### config.mk
export PLATFORM = asap7
export DESIGN_NAME = hpdmc_idelay_seq
export DESIGN_NICKNAME = d
export VERILOG_FILES = /design/src/rtl/hpdmc_idelay_seq.sv
export SDC_FILE = /design/constraint.sdc
export NUM_CORES = 1
export LEC_CHECK = 0
export BUFFER_PORTS_ARGS = -buffer_cell BUFx2_ASAP7_75t_R
export CORE_UTILIZATION = 51
export CORNER = WC
export CTS_CLUSTER_DIAMETER = 5
export CTS_CLUSTER_SIZE = 24
export DETAILED_ROUTE_END_ITERATION = 12
export PLACE_DENSITY = 0.72
export REMOVE_ABC_BUFFERS = 1
export SLEW_MARGIN = 20
export SYNTH_ARGS = -nofsm -noshare
export SYNTH_HDL_FRONTEND = slang
export SYNTH_SLANG_ARGS = --single-unit
export TNS_END_PERCENT = 20
### constraint.sdc
# times in ps, capacitances in fF
create_clock -name sys_clk -period 1660 [get_ports sys_clk]
set_input_delay 249 -clock sys_clk [delete_from_list [all_inputs] [get_ports sys_clk]]
set_output_delay 249 -clock sys_clk [all_outputs]
set_load 1 [all_outputs]
### src/rtl/hpdmc_idelay_seq.sv
// -----------------------------------------------------------------------------
// hpdmc_idelay_seq
//
// Tap-control sequencer for the 16-bit DQ IODELAY2 bank of the HPDMC PHY.
// Turns CSR commands (NOP / CAL / RST / MOVE) into correctly spaced
// single-cycle pulses on the shared CAL, RST, CE and INC pins. It also keeps a
// software-visible copy of the tap position, because the delay bank reports
// neither its position nor BUSY.
//
// Ports
//   sys_clk, sys_rst_n          clock (also the delay bank CLK), async active-low reset
//   cmd_valid / cmd_ready       command handshake; ready only while idle
//   cmd_op, cmd_dir, cmd_count  0=NOP 1=CAL 2=RST 3=MOVE; MOVE direction and step count
//   done                        one-cycle completion pulse, coincident with cmd_ready rising
//   sat                         sticky clip flag; cleared by the next accepted command
//   tap_pos                     tracked tap position
//   idly_cal/rst/ce/inc         delay bank control pins (all registered)
//
// Optional build macro: HPDMC_IDELAY_AUTOCAL_EN
//   When defined, a counter that advances only while idle self-issues a CAL
//   after AUTOCAL_PERIOD idle cycles. The CAL runs without a done pulse and
//   leaves sat alone. An external command on the terminal cycle wins.
// -----------------------------------------------------------------------------
module hpdmc_idelay_seq #(
    parameter int TAP_W    = 8,
    parameter int MAX_TAP  = 255,
    parameter int SETTLE   = 16,
    parameter int STEP_GAP = 2
`ifdef HPDMC_IDELAY_AUTOCAL_EN
    ,
    parameter int AUTOCAL_PERIOD = 65535
`endif
) (
    input  logic             sys_clk,
    input  logic             sys_rst_n,
    input  logic             cmd_valid,
    output logic             cmd_ready,
    input  logic [1:0]       cmd_op,
    input  logic             cmd_dir,
    input  logic [TAP_W-1:0] cmd_count,
    output logic             done,
    output logic             sat,
    output logic [TAP_W-1:0] tap_pos,
    output logic             idly_cal,
    output logic             idly_rst,
    output logic             idly_ce,
    output logic             idly_inc
);

    localparam logic [2:0] S_IDLE = 3'd0;
    localparam logic [2:0] S_CAL  = 3'd1;
    localparam logic [2:0] S_RST  = 3'd2;
    localparam logic [2:0] S_WAIT = 3'd3;
    localparam logic [2:0] S_MOVE = 3'd4;

    localparam logic [1:0] OP_NOP  = 2'd0;
    localparam logic [1:0] OP_CAL  = 2'd1;
    localparam logic [1:0] OP_RST  = 2'd2;
    localparam logic [1:0] OP_MOVE = 2'd3;

    localparam logic [7:0]       SETTLE_M1 = 8'(SETTLE - 1);
    localparam logic [7:0]       GAP_M1    = 8'(STEP_GAP - 1);
    localparam logic [TAP_W-1:0] TAP_MAX   = TAP_W'(MAX_TAP);
    localparam logic [TAP_W-1:0] TAP_ONE   = TAP_W'(1);

    logic [2:0]       state_q, state_d;
    logic [TAP_W-1:0] tap_q, tap_d;
    logic [TAP_W-1:0] rem_q, rem_d;
    logic [7:0]       gap_q, gap_d;
    logic [7:0]       cnt_q, cnt_d;
    logic             dir_q, dir_d;
    logic             sat_q, sat_d;
    logic             done_q, done_d;
    logic             ready_q, ready_d;
    logic             cal_q, cal_d;
    logic             rst_q, rst_d;
    logic             ce_q, ce_d;
    logic             inc_q, inc_d;

    logic             accept_s;
    logic             step_go_s;
    logic [TAP_W-1:0] step_rem_s;
    logic             step_dir_s;
    logic             at_lim_s;

`ifdef HPDMC_IDELAY_AUTOCAL_EN
    localparam int            AC_W  = $clog2(AUTOCAL_PERIOD + 1);
    localparam logic [AC_W-1:0] AC_TC = AC_W'(AUTOCAL_PERIOD - 1);
    logic [AC_W-1:0] ac_q, ac_d;
    logic            auto_q, auto_d;
    logic            ac_tc_s;
`endif

    // Next-state, tap tracking and registered-output computation.
    always_comb begin
        state_d    = state_q;
        tap_d      = tap_q;
        rem_d      = rem_q;
        gap_d      = gap_q;
        cnt_d      = cnt_q;
        dir_d      = dir_q;
        sat_d      = sat_q;
        done_d     = 1'b0;
        cal_d      = 1'b0;
        rst_d      = 1'b0;
        ce_d       = 1'b0;
        step_go_s  = 1'b0;
        step_rem_s = rem_q;
        step_dir_s = dir_q;
        accept_s   = cmd_valid & ready_q;
`ifdef HPDMC_IDELAY_AUTOCAL_EN
        ac_d    = ac_q;
        auto_d  = auto_q;
        ac_tc_s = (ac_q == AC_TC);
`endif

        case (state_q)
            S_IDLE: begin
                if (accept_s) begin
                    sat_d = 1'b0;
                    dir_d = cmd_dir;
`ifdef HPDMC_IDELAY_AUTOCAL_EN
                    auto_d = 1'b0;
                    ac_d   = ac_tc_s ? '0 : ac_q;
`endif
                    // NOP and zero-length moves finish on the accept edge, so
                    // done and cmd_ready appear together one cycle later.
                    case (cmd_op)
                        OP_NOP: begin
                            done_d = 1'b1;
                        end
                        OP_CAL: begin
                            state_d = S_CAL;
                            cal_d   = 1'b1;
                        end
                        OP_RST: begin
                            state_d = S_RST;
                            rst_d   = 1'b1;
                            tap_d   = '0;
                        end
                        OP_MOVE: begin
                            step_go_s  = 1'b1;
                            step_rem_s = cmd_count;
                            step_dir_s = cmd_dir;
                        end
                        default: begin
                            done_d = 1'b1;
                        end
                    endcase
                end
`ifdef HPDMC_IDELAY_AUTOCAL_EN
                else if (ac_tc_s) begin
                    state_d = S_CAL;
                    cal_d   = 1'b1;
                    auto_d  = 1'b1;
                    ac_d    = '0;
                end else begin
                    ac_d = ac_q + AC_W'(1);
                end
`else
                else begin
                    state_d = S_IDLE;
                end
`endif
            end
            S_CAL, S_RST: begin
                state_d = S_WAIT;
                cnt_d   = SETTLE_M1;
            end
            S_WAIT: begin
                if (cnt_q == 8'd0) begin
                    state_d = S_IDLE;
`ifdef HPDMC_IDELAY_AUTOCAL_EN
                    done_d  = ~auto_q;
`else
                    done_d  = 1'b1;
`endif
                end else begin
                    cnt_d = cnt_q - 8'd1;
                end
            end
            S_MOVE: begin
                if (gap_q != 8'd0) begin
                    gap_d = gap_q - 8'd1;
                end else begin
                    step_go_s = 1'b1;
                end
            end
            default: begin
                state_d = S_IDLE;
            end
        endcase

        // One move slot: finish, clip, or emit a CE pulse. Shared by the
        // accept edge (first slot) and the end of every gap.
        at_lim_s = step_dir_s ? (tap_q == TAP_MAX) : (tap_q == '0);
        if (step_go_s) begin
            if (step_rem_s == '0) begin
                state_d = S_IDLE;
                done_d  = 1'b1;
            end else if (at_lim_s) begin
                state_d = S_IDLE;
                done_d  = 1'b1;
                sat_d   = 1'b1;
            end else begin
                state_d = S_MOVE;
                ce_d    = 1'b1;
                tap_d   = step_dir_s ? (tap_q + TAP_ONE) : (tap_q - TAP_ONE);
                rem_d   = step_rem_s - TAP_ONE;
                gap_d   = GAP_M1;
            end
        end else begin
            ce_d = 1'b0;
        end

        inc_d   = (state_d == S_MOVE) ? dir_d : 1'b0;
        ready_d = (state_d == S_IDLE);
    end

    // Sequencer state and output registers.
    always_ff @(posedge sys_clk or negedge sys_rst_n) begin
        if (!sys_rst_n) begin
            state_q <= S_IDLE;
            tap_q   <= '0;
            rem_q   <= '0;
            gap_q   <= 8'd0;
            cnt_q   <= 8'd0;
            dir_q   <= 1'b0;
            sat_q   <= 1'b0;
            done_q  <= 1'b0;
            ready_q <= 1'b1;
            cal_q   <= 1'b0;
            rst_q   <= 1'b0;
            ce_q    <= 1'b0;
            inc_q   <= 1'b0;
        end else begin
            state_q <= state_d;
            tap_q   <= tap_d;
            rem_q   <= rem_d;
            gap_q   <= gap_d;
            cnt_q   <= cnt_d;
            dir_q   <= dir_d;
            sat_q   <= sat_d;
            done_q  <= done_d;
            ready_q <= ready_d;
            cal_q   <= cal_d;
            rst_q   <= rst_d;
            ce_q    <= ce_d;
            inc_q   <= inc_d;
        end
    end

`ifdef HPDMC_IDELAY_AUTOCAL_EN
    // Idle-time recalibration counter and self-issued-CAL marker.
    always_ff @(posedge sys_clk or negedge sys_rst_n) begin
        if (!sys_rst_n) begin
            ac_q   <= '0;
            auto_q <= 1'b0;
        end else begin
            ac_q   <= ac_d;
            auto_q <= auto_d;
        end
    end
`endif

    assign cmd_ready = ready_q;
    assign done      = done_q;
    assign sat       = sat_q;
    assign tap_pos   = tap_q;
    assign idly_cal  = cal_q;
    assign idly_rst  = rst_q;
    assign idly_ce   = ce_q;
    assign idly_inc  = inc_q;

endmodule
==> results.tsv, run 1 <==
stage	metric	value	unit
finish	layout_common_cells	DFFASRHQNx1 (43), TIEHIx1 (43), INVx1 (34), BUFx2 (34)	
place	post-place-ws	809.7	ps
power_and_ir_drop	p_sw	23.17	uW
die	die_w	10.86	um
drt	post_drt_wl_per_cell	1.592	um
finish	antennaDiodeCount	0	
clock_tree	root_buffer	BUFx2	
power_and_ir_drop	worst_ir_drop_vdd	0.4357	mV
setup_path	start_kind	primary input	
sta	setup_ws	892.7	ps
setup_path	critical_path.max_fanout	26	
sta	finalClockSkew	9.205	ps
sta	grt_setup_unrepaired	false	
clock_tree	clkLatencyLatePin	84	ps
sta	setup_tns	0	ps
worst_hold_path	hold_path_class	flop to flop	
die	io-pin-count	29	
drt	firstDrtPassIters	3	
power_and_ir_drop	p_int	39.89	uW
global_route	grt_pass1_wl	1125	um
drt	wirelength	664	um
outcome	outcome	finished, final reports clean	
clock_tree	cts_made_buffers	5	
power_and_ir_drop	leakage	0.4828	uW
die	core-area	76.05	um2
logic_synthesis	yosys_most_used_dff	DFFASRHQNx1	
power_and_ir_drop	clkPwrFrac	0.203	
logic_synthesis	synth-seq-cells	43	
finish	layout-drive-gt1-share	0.2946	
power_and_ir_drop	p_seq_frac	0.442	
place	dpl_cell_area	44.78	um2
logic_synthesis	synth.distinct_cells	39	
sta	post-route-period-util	0.4622	
finish	syn2layout_area_growth	13.62	%
drt	vias_per_cell	6.664	
logic_synthesis	synth_warnings	1	
clock_tree	holdBufCountCts	0	
clock_tree	cts-resized-gates	0	
setup_path	endpoint_kind	flop	
die	dieHeight	10.86	um
sta	worstMarginPinSlew	169.3	ps
finish	nNetsFinal	367	
power_and_ir_drop	total_power	63.54	uW
clock_tree	cts_sinks	43	
drt	drc	0	
finish	finalInstanceArea	45.50	um2
clock_tree	path_clk_slew	64	ps
sta	max-slew-margin-rel	0.4710	
logic_synthesis	syn_inst	286	
drt	first_iter_violations	69	
drt	vias	2779	
logic_synthesis	avgSynthCellArea	0.1400	um2
sta	min_period	767.3	ps
clock_tree	clockBufferDepth	2	
place	place_congestion	0.5659	
die	die-area	118.0	um2
sta	fmax	1.303	GHz
power_and_ir_drop	sw_frac_of_total	0.3646	
sta	final-setup-viol-count	0	
clock_tree	cts_tree	built	
place	placed_cells	409	
clock_tree	cts_setup_buffers	0	
setup_path	crit_required	1711	ps
die	initial_core_util	0.5266	
flow_run	maxCapViolations	0	
logic_synthesis	synthArstFlopShare	1.000	
setup_path	crit_type	primary input to flop	
global_route	grt_pass1_vias	2481	
logic_synthesis	synth_area	40.05	um2
drt	drt.antenna.violating_nets	0	
logic_synthesis	seq_area_frac_synth	0.4070	
sta	hold_violations	0	
die	rows	32	
place	port-buffer-count	28	
setup_path	worstPathArrival	819	ps
setup_path	reg2reg_slack	947	ps
place	dp_hpwl	500.3	um
clock_tree	h-tree-depth	2	
sta	slew_violations	0	
global_route	grt_max_degree	27	
global_route	gr-usage-all-layers	0.07118	
finish	fin_cells	417	
global_route	overflow	0	
power_and_ir_drop	p_per_area	1396	mW/mm2
power_and_ir_drop	combPwrFrac	0.355	
[critical path, cell delays in order]
cell and delay, ps:
BUFx2 30, AND4x2 39, NAND3x1 90, AND4x1 84
OAI21x1 34, OR4x1 85, NAND2x2 59, INVx6 46
OA211x2 76, AOI21x1 19
[final timing paths]
| kind | start | end | depth (start not counted) |
|---|---|---|---|
| worst max-delay path | cmd_op[1] | rem_q[3] | 10 |
| worst min-delay path | gap_q[7] | gap_q[7] | 1 |
| worst max register to register | state_q[0] | rem_q[3] | 9 |
| worst min register to register | gap_q[7] | gap_q[7] | 1 |
| max in group asynchronous | sys_rst_n | cmd_ready | 2 |
| min in group asynchronous | sys_rst_n | cnt_q[2] | 1 |
[flip-flops by register name (all words and copies together), names as in the netlist, 3 cells and up]
signal,count
cnt_q,8
gap_q,8
rem_q,8
tap_pos,8
state_q,3
[per-layer routing]
metal	vias to the layer above	GRT usage	wire length, um
M1	1068	-	-
M2	1556	0.1681	260
M3	134	0.1376	324
M4	21	0.02173	59
M5	0	0.02083	19
M6	0	0	0
M7	-	0	0
[kinds of logic (layout without fill, tap and decap cells)]
group | count (synthesis) | in the layout | share of synthesized area
xor+xnor | 14 | 14 | 0.05606
buf+inv | 49 | 74 | 0.07026
fa+ha+maj | 1 | 1 | 0.005096
other cells | 1 | 43 | 0.001092
simple gates | 108 | 108 | 0.2606
flops | 43 | 43 | 0.4070
compound gates | 70 | 70 | 0.1999
[metrics by stage]
step	util	hold slack, ps
after floorplan	-	78.14
after global placement	0.5888	81.54
after detailed placement	0.5888	81.92
after CTS	0.5984	79.74
after global routing	0.5984	86.39
final	0.5984	78.94
[synthesized netlist by cell type (2+ instances only)]
| library cell | n | area [um2] |
|---|---|---|
| OR2x2 | 7 | 0.6124 |
| OR5x1 | 3 | 0.3499 |
| AOI21x1 | 11 | 1.283 |
| NAND2x1 | 11 | 0.9623 |
| AO32x1 | 3 | 0.3499 |
| NOR3x1 | 2 | 0.3208 |
| AND3x1 | 19 | 1.662 |
| DFFASRHQNx1 | 43 | 16.30 |
| OA21x2 | 11 | 1.123 |
| AND4x1 | 10 | 1.021 |
| OR4x1 | 3 | 0.3062 |
| AO22x1 | 2 | 0.2624 |
| AND2x2 | 23 | 2.012 |
| OR3x1 | 7 | 0.6124 |
| XNOR2x2 | 13 | 2.085 |
| AO21x1 | 23 | 2.012 |
| AO221x1 | 4 | 0.5832 |
| AOI211x1 | 3 | 0.5249 |
| OA211x2 | 4 | 0.4666 |
| INVx1 | 34 | 1.487 |
| NOR2x1 | 15 | 1.312 |
| OAI21x1 | 2 | 0.2333 |
| OAI22x1 | 4 | 0.5832 |
| BUFx2 | 9 | 0.6561 |
| BUFx3 | 2 | 0.1750 |
| NAND3x1 | 3 | 0.4811 |
| INVx2 | 2 | 0.1166 |
| AND3x4 | 2 | 0.4082 |
[power groups by stage]
stage / combinational (uW) / clock, uW / sequential [uW]
floorplan: 19.0 / 0 / 28.1
global placement: 22.3 / 0 / 28.6
detailed placement: 22.4 / 0 / 28.7
CTS: 22.5 / 13.2 / 28.1
global route: 23.8 / 13.9 / 28.6
finish: 22.6 / 12.9 / 28.1
[final cells by class]
class / instances / area, um2
Tap cell: 64 / 1.866
Fill cell: 426 / 30.55
Timing Repair Buffer: 29 / 2.114
Clock buffer: 6 / 0.5395
Inverter: 37 / 1.720
Clock inverter: 2 / 0.1895
Tie cell: 43 / 1.881
Multi-Input combinational cell: 193 / 20.89
Sequential cell: 43 / 16.30
(Power assumes the default switching activity.)
==> run 2: changes to the inputs <==
Settings changed: PLACE_DENSITY 0.72 to 0.75.
Clock period 1660 ps to 645 ps, I/O delays scaled along.
==> results.tsv, run 2 (synthesis gave the netlist of run 1 again) <==
stage	metric	value	unit
global_route	overflow	0	
clock_tree	root_buffer	BUFx2	
place	port-buffer-count	28	
clock_tree	cts_made_buffers	5	
sta	finalClockSkew	10.15	ps
sta	post-route-period-util	0.9721	
die	io-pin-count	29	
place	place_congestion	0.5670	
clock_tree	clkLatencyLatePin	84	ps
power_and_ir_drop	leakage	0.4910	uW
finish	layout_common_cells	DFFASRHQNx1 (43), TIEHIx1 (43), BUFx2 (42)	
sta	final-setup-viol-count	0	
clock_tree	path_clk_slew	65	ps
power_and_ir_drop	worst_ir_drop_vdd	1.005	mV
finish	antennaDiodeCount	0	
clock_tree	clockBufferDepth	2	
global_route	gr-usage-all-layers	0.07303	
clock_tree	holdBufCountCts	0	
finish	syn2layout_area_growth	14.60	%
global_route	grt_pass1_wl	1159	um
setup_path	worstPathArrival	681	ps
power_and_ir_drop	total_power	159.2	uW
die	die-area	118.0	um2
global_route	grt_pass1_vias	2553	
drt	first_iter_violations	60	
setup_path	start_kind	flop	
setup_path	endpoint_kind	flop	
sta	worstMarginPinSlew	197.0	ps
die	die_w	10.86	um
drt	post_drt_wl_per_cell	1.642	um
clock_tree	cts-resized-gates	0	
global_route	grt_max_degree	29	
drt	wirelength	696	um
drt	vias_per_cell	6.634	
flow_run	maxCapViolations	0	
power_and_ir_drop	p_per_area	3469	mW/mm2
drt	firstDrtPassIters	3	
drt	drc	0	
die	dieHeight	10.86	um
sta	slew_violations	0	
sta	grt_setup_unrepaired	false	
place	dp_hpwl	526.8	um
setup_path	critical_path.max_fanout	26	
sta	fmax	1.595	GHz
sta	hold_violations	0	
clock_tree	cts_setup_buffers	0	
worst_hold_path	hold_path_class	primary input to asynchronous set/reset pin	
finish	nNetsFinal	375	
clock_tree	cts_tree	built	
clock_tree	h-tree-depth	2	
sta	setup_tns	0	ps
finish	layout-drive-gt1-share	0.3111	
clock_tree	cts_sinks	43	
drt	drt.antenna.violating_nets	0	
outcome	outcome	finished, final reports clean	
drt	vias	2813	
die	rows	32	
setup_path	crit_required	699	ps
sta	max-slew-margin-rel	0.3843	
die	initial_core_util	0.5266	
sta	min_period	627.0	ps
setup_path	crit_type	flop to flop	
die	core-area	76.05	um2
[run 2: critical path, stage by stage, from the launching register on]
cell and delay [ps]:
DFFASRHQNx1 126, AND2x2 58, NAND3x1 53, AND4x1 73, OAI21x1 32, OR4x1 84, NAND2x2 37, INVx6 37
OA211x2 71, AOI21x1 19
[run 2: metrics by stage]
step,instance area (um2),std cells,setup slack (ps),util,hold WS [ps]
2_1_floorplan,40.79,316,1.786,-,53.91
3_3_place_gp,45.36,417,33.15,0.5964,82.26
3_5_place_dp,45.36,417,26.34,0.5964,83.19
4_1_cts,45.88,424,23.10,0.6033,38.96
5_1_grt,45.90,424,0.7852,0.6035,38.54
6_report,45.90,424,18.00,0.6035,34.94
[run 2: path summary, 6_finish.rpt]
check | from | to | slack (ps) | cells past startpoint
setup / recovery | state_q[2] | rem_q[3] | 18 | 9
hold / removal | sys_rst_n | gap_q[5] | 35 | 1
setup reg to reg | state_q[2] | rem_q[3] | 18 | 9
hold reg to reg | gap_q[7] | gap_q[7] | 80 | 1
max in group asynchronous | sys_rst_n | cnt_q[7] | 454 | 2
min in group sys_clk | cmd_dir | dir_q | 44 | 2
[run 2: cell type report]
type | instances | area [um2]
well taps | 64 | 1.866
inverters | 37 | 1.720
flip-flops and latches | 43 | 16.30
tie cells | 43 | 1.881
multi-input cells | 193 | 20.91
clock inverters | 2 | 0.1604
repair buffers | 37 | 2.697
fillers | 424 | 30.15
clock buffers | 5 | 0.3645
[run 2: where the power goes]
part	internal (uW)	switching, uW	leakage, uW	total (uW)
logic	31.6	28.5	0.388	60.5
registers	60.2	10.3	0.0961	70.6
clock network	7.49	20.6	0.00719	28.1
[run 2: routing by layer]
metal | vias up | GRT usage | routed length (um)
M6 | 0 | 0 | 0
M4 | 17 | 0.01805 | 58
M3 | 140 | 0.1453 | 347
M7 | - | 0 | 0
M1 | 1083 | - | -
M2 | 1573 | 0.1735 | 276
M5 | 0 | 0.01910 | 12
==> run 3: changes to the inputs <==
Settings changed: CORE_UTILIZATION 51 to 54, PLACE_DENSITY 0.75 to 0.78, RECOVER_POWER set to 25.
==> results.tsv, run 3 (synthesis gave the netlist of run 1 again) <==
stage	metric	value	unit
sta	grt_setup_unrepaired	false	
worst_hold_path	hold_path_class	primary input to asynchronous set/reset pin	
setup_path	cpMaxStageDelayCell	DFFASRHQNx1	
sta	slew_violations	0	
clock_tree	cts_made_buffers	5	
die	initial_core_util	0.5573	
setup_path	critical_path.max_fanout	8	
drt	vias_per_cell	6.605	
global_route	overflow	0	
clock_tree	cts_sinks	43	
finish	finalInstanceArea	46.03	um2
power_and_ir_drop	sw_frac_of_total	0.3676	
die	core-area	71.86	um2
flow_run	maxCapViolations	0	
die	die-area	112.6	um2
sta	setup_tns	0	ps
clock_tree	holdBufCountCts	0	
place	dp_hpwl	530.2	um
setup_path	start_kind	flop	
clock_tree	path_clk_slew	64	ps
finish	fillers	399	
clock_tree	clockBufferDepth	2	
setup_path	crit_type	flop to flop	
power_and_ir_drop	p_int	103.8	uW
setup_path	cpMostUsedCell	INVx1	
sta	finalClockSkew	8.403	ps
finish	syn2layout_area_growth	14.93	%
finish	layout_common_cells	DFFASRHQNx1 (43), TIEHIx1 (43), BUFx2 (42)	
clock_tree	cts_tree	built	
drt	drt.antenna.violating_nets	0	
finish	nNetsFinal	375	
global_route	gr-usage-all-layers	0.07766	
setup_path	worstPathArrival	678	ps
place	dpl_cell_area	45.30	um2
die	die_w	10.61	um
setup_path	path_cells	AND4x1 -> NAND3x1 -> NAND2x1 -> INVx2 -> FAx1 -> INVx1 -> OR5x1 -> INVx1 -> AO32x1 -> AND3x1 -> AO221x1	
power_and_ir_drop	p_per_area	3582	mW/mm2
power_and_ir_drop	clkPwrFrac	0.203	
finish	layout-drive-gt1-share	0.3102	
drt	firstDrtPassIters	5	
setup_path	crit_required	704	ps
setup_path	crit_buf_inv	3	
sta	hold_violations	0	
drt	post_drt_wl_per_cell	1.638	um
sta	worstMarginPinSlew	197.6	ps
clock_tree	cts_setup_buffers	0	
drt	drc	0	
die	io-pin-count	29	
clock_tree	cts-resized-gates	0	
place	place_congestion	0.5674	
power_and_ir_drop	total_power	164.9	uW
power_and_ir_drop	p_sw	60.61	uW
power_and_ir_drop	p_seq_frac	0.428	
sta	max-slew-margin-rel	0.3826	
power_and_ir_drop	leakage	0.4941	uW
sta	min_period	618.3	ps
finish	utilization	0.6405	
place	port-buffer-count	28	
power_and_ir_drop	combPwrFrac	0.369	
global_route	grt_pass1_vias	2570	
setup_path	cpPeakStageDelay	121	ps
drt	first_iter_violations	94	
finish	antennaDiodeCount	0	
clock_tree	h-tree-depth	2	
setup_path	critPathTopFamily	simple AND/OR/NAND/NOR gates	
clock_tree	clkLatencyLatePin	84	ps
drt	wirelength	693	um
clock_tree	root_buffer	BUFx2	
sta	post-route-period-util	0.9587	
die	rows	31	
outcome	outcome	finished, final reports clean	
global_route	grt_pass1_wl	1141	um
power_and_ir_drop	worst_ir_drop_vdd	1.137	mV
drt	vias	2794	
setup_path	endpoint_kind	flop	
sta	final-setup-viol-count	0	
die	dieHeight	10.61	um
global_route	grt_max_degree	29	
sta	fmax	1.617	GHz
## run 3: cell types whose count changed in the layout (fill, tap and decap cells not counted)
cell and change:
INVx5 +1, BUFx8 +1, AND4x1 +1, AND4x2 -1
INVx3 -1
## run 3: final timing paths
check | startpoint | end | slack (ps) | cells after the start
worst max-delay path | state_q[2] | tap_pos[6] | 27 | 11
worst min-delay path | sys_rst_n | gap_q[4] | 36 | 1
worst max register to register | state_q[2] | tap_pos[6] | 27 | 11
worst min register to register | gap_q[7] | gap_q[7] | 81 | 1
max in group asynchronous | sys_rst_n | tap_pos[6] | 459 | 2
min in group sys_clk | cmd_dir | dir_q | 43 | 2
## run 3: stage by stage
stage               hold slack [ps]  cells  worst slack, ps
floorplan                     53.91    316            1.786
global placement              81.65    415            31.83
detailed placement            83.49    415            31.99
CTS                           37.76    423            28.04
global route                  34.46    423            6.315
finish                        36.02    423            26.67
## run 3: area by class of cell
cell class	instances	area, um2	share of cell area
clock buffer	6	0.5395	0.01172
clock inverter	2	0.1895	0.004118
inverter	37	1.720	0.03738
multi-input combinational	193	20.89	0.4539
sequential	43	16.30	0.3541
tap	62	1.808	0.03928
tie	43	1.881	0.04086
timing repair buffer	37	2.697	0.05860
## run 3: worst reg2reg max path, delay by kind of cell, from the launching register on
kind / cells / stage delay (ps)
DFF: 1 / 121
buffers and inverters: 3 / 82
and+or+nand+nor: 5 / 271
AOI/OAI and AO/OA: 2 / 73
adders and majority gates: 1 / 47
## run 3: power groups by stage
| stage | Sequential, uW | Clock [uW] | Combinational, uW |
|---|---|---|---|
| 2_1_floorplan | 72.1 | 0 | 48.5 |
| 3_3_place_gp | 71.8 | 0 | 59.6 |
| 3_5_place_dp | 72.1 | 0 | 60.4 |
| 4_1_cts | 70.5 | 33.8 | 60.7 |
| 5_1_grt | 71.4 | 35.5 | 63.9 |
| 6_report | 70.6 | 33.5 | 60.8 |
## run 3: routing by layer
| metal | up-vias | GRT usage | wire (um) |
|---|---|---|---|
| M1 | 1084 | - | - |
| M2 | 1537 | 0.1737 | 258 |
| M3 | 156 | 0.1607 | 352 |
| M4 | 17 | 0.02576 | 69 |
| M5 | 0 | 0.01774 | 13 |
| M6 | 0 | 0 | 0 |
| M7 | - | 0 | 0 |
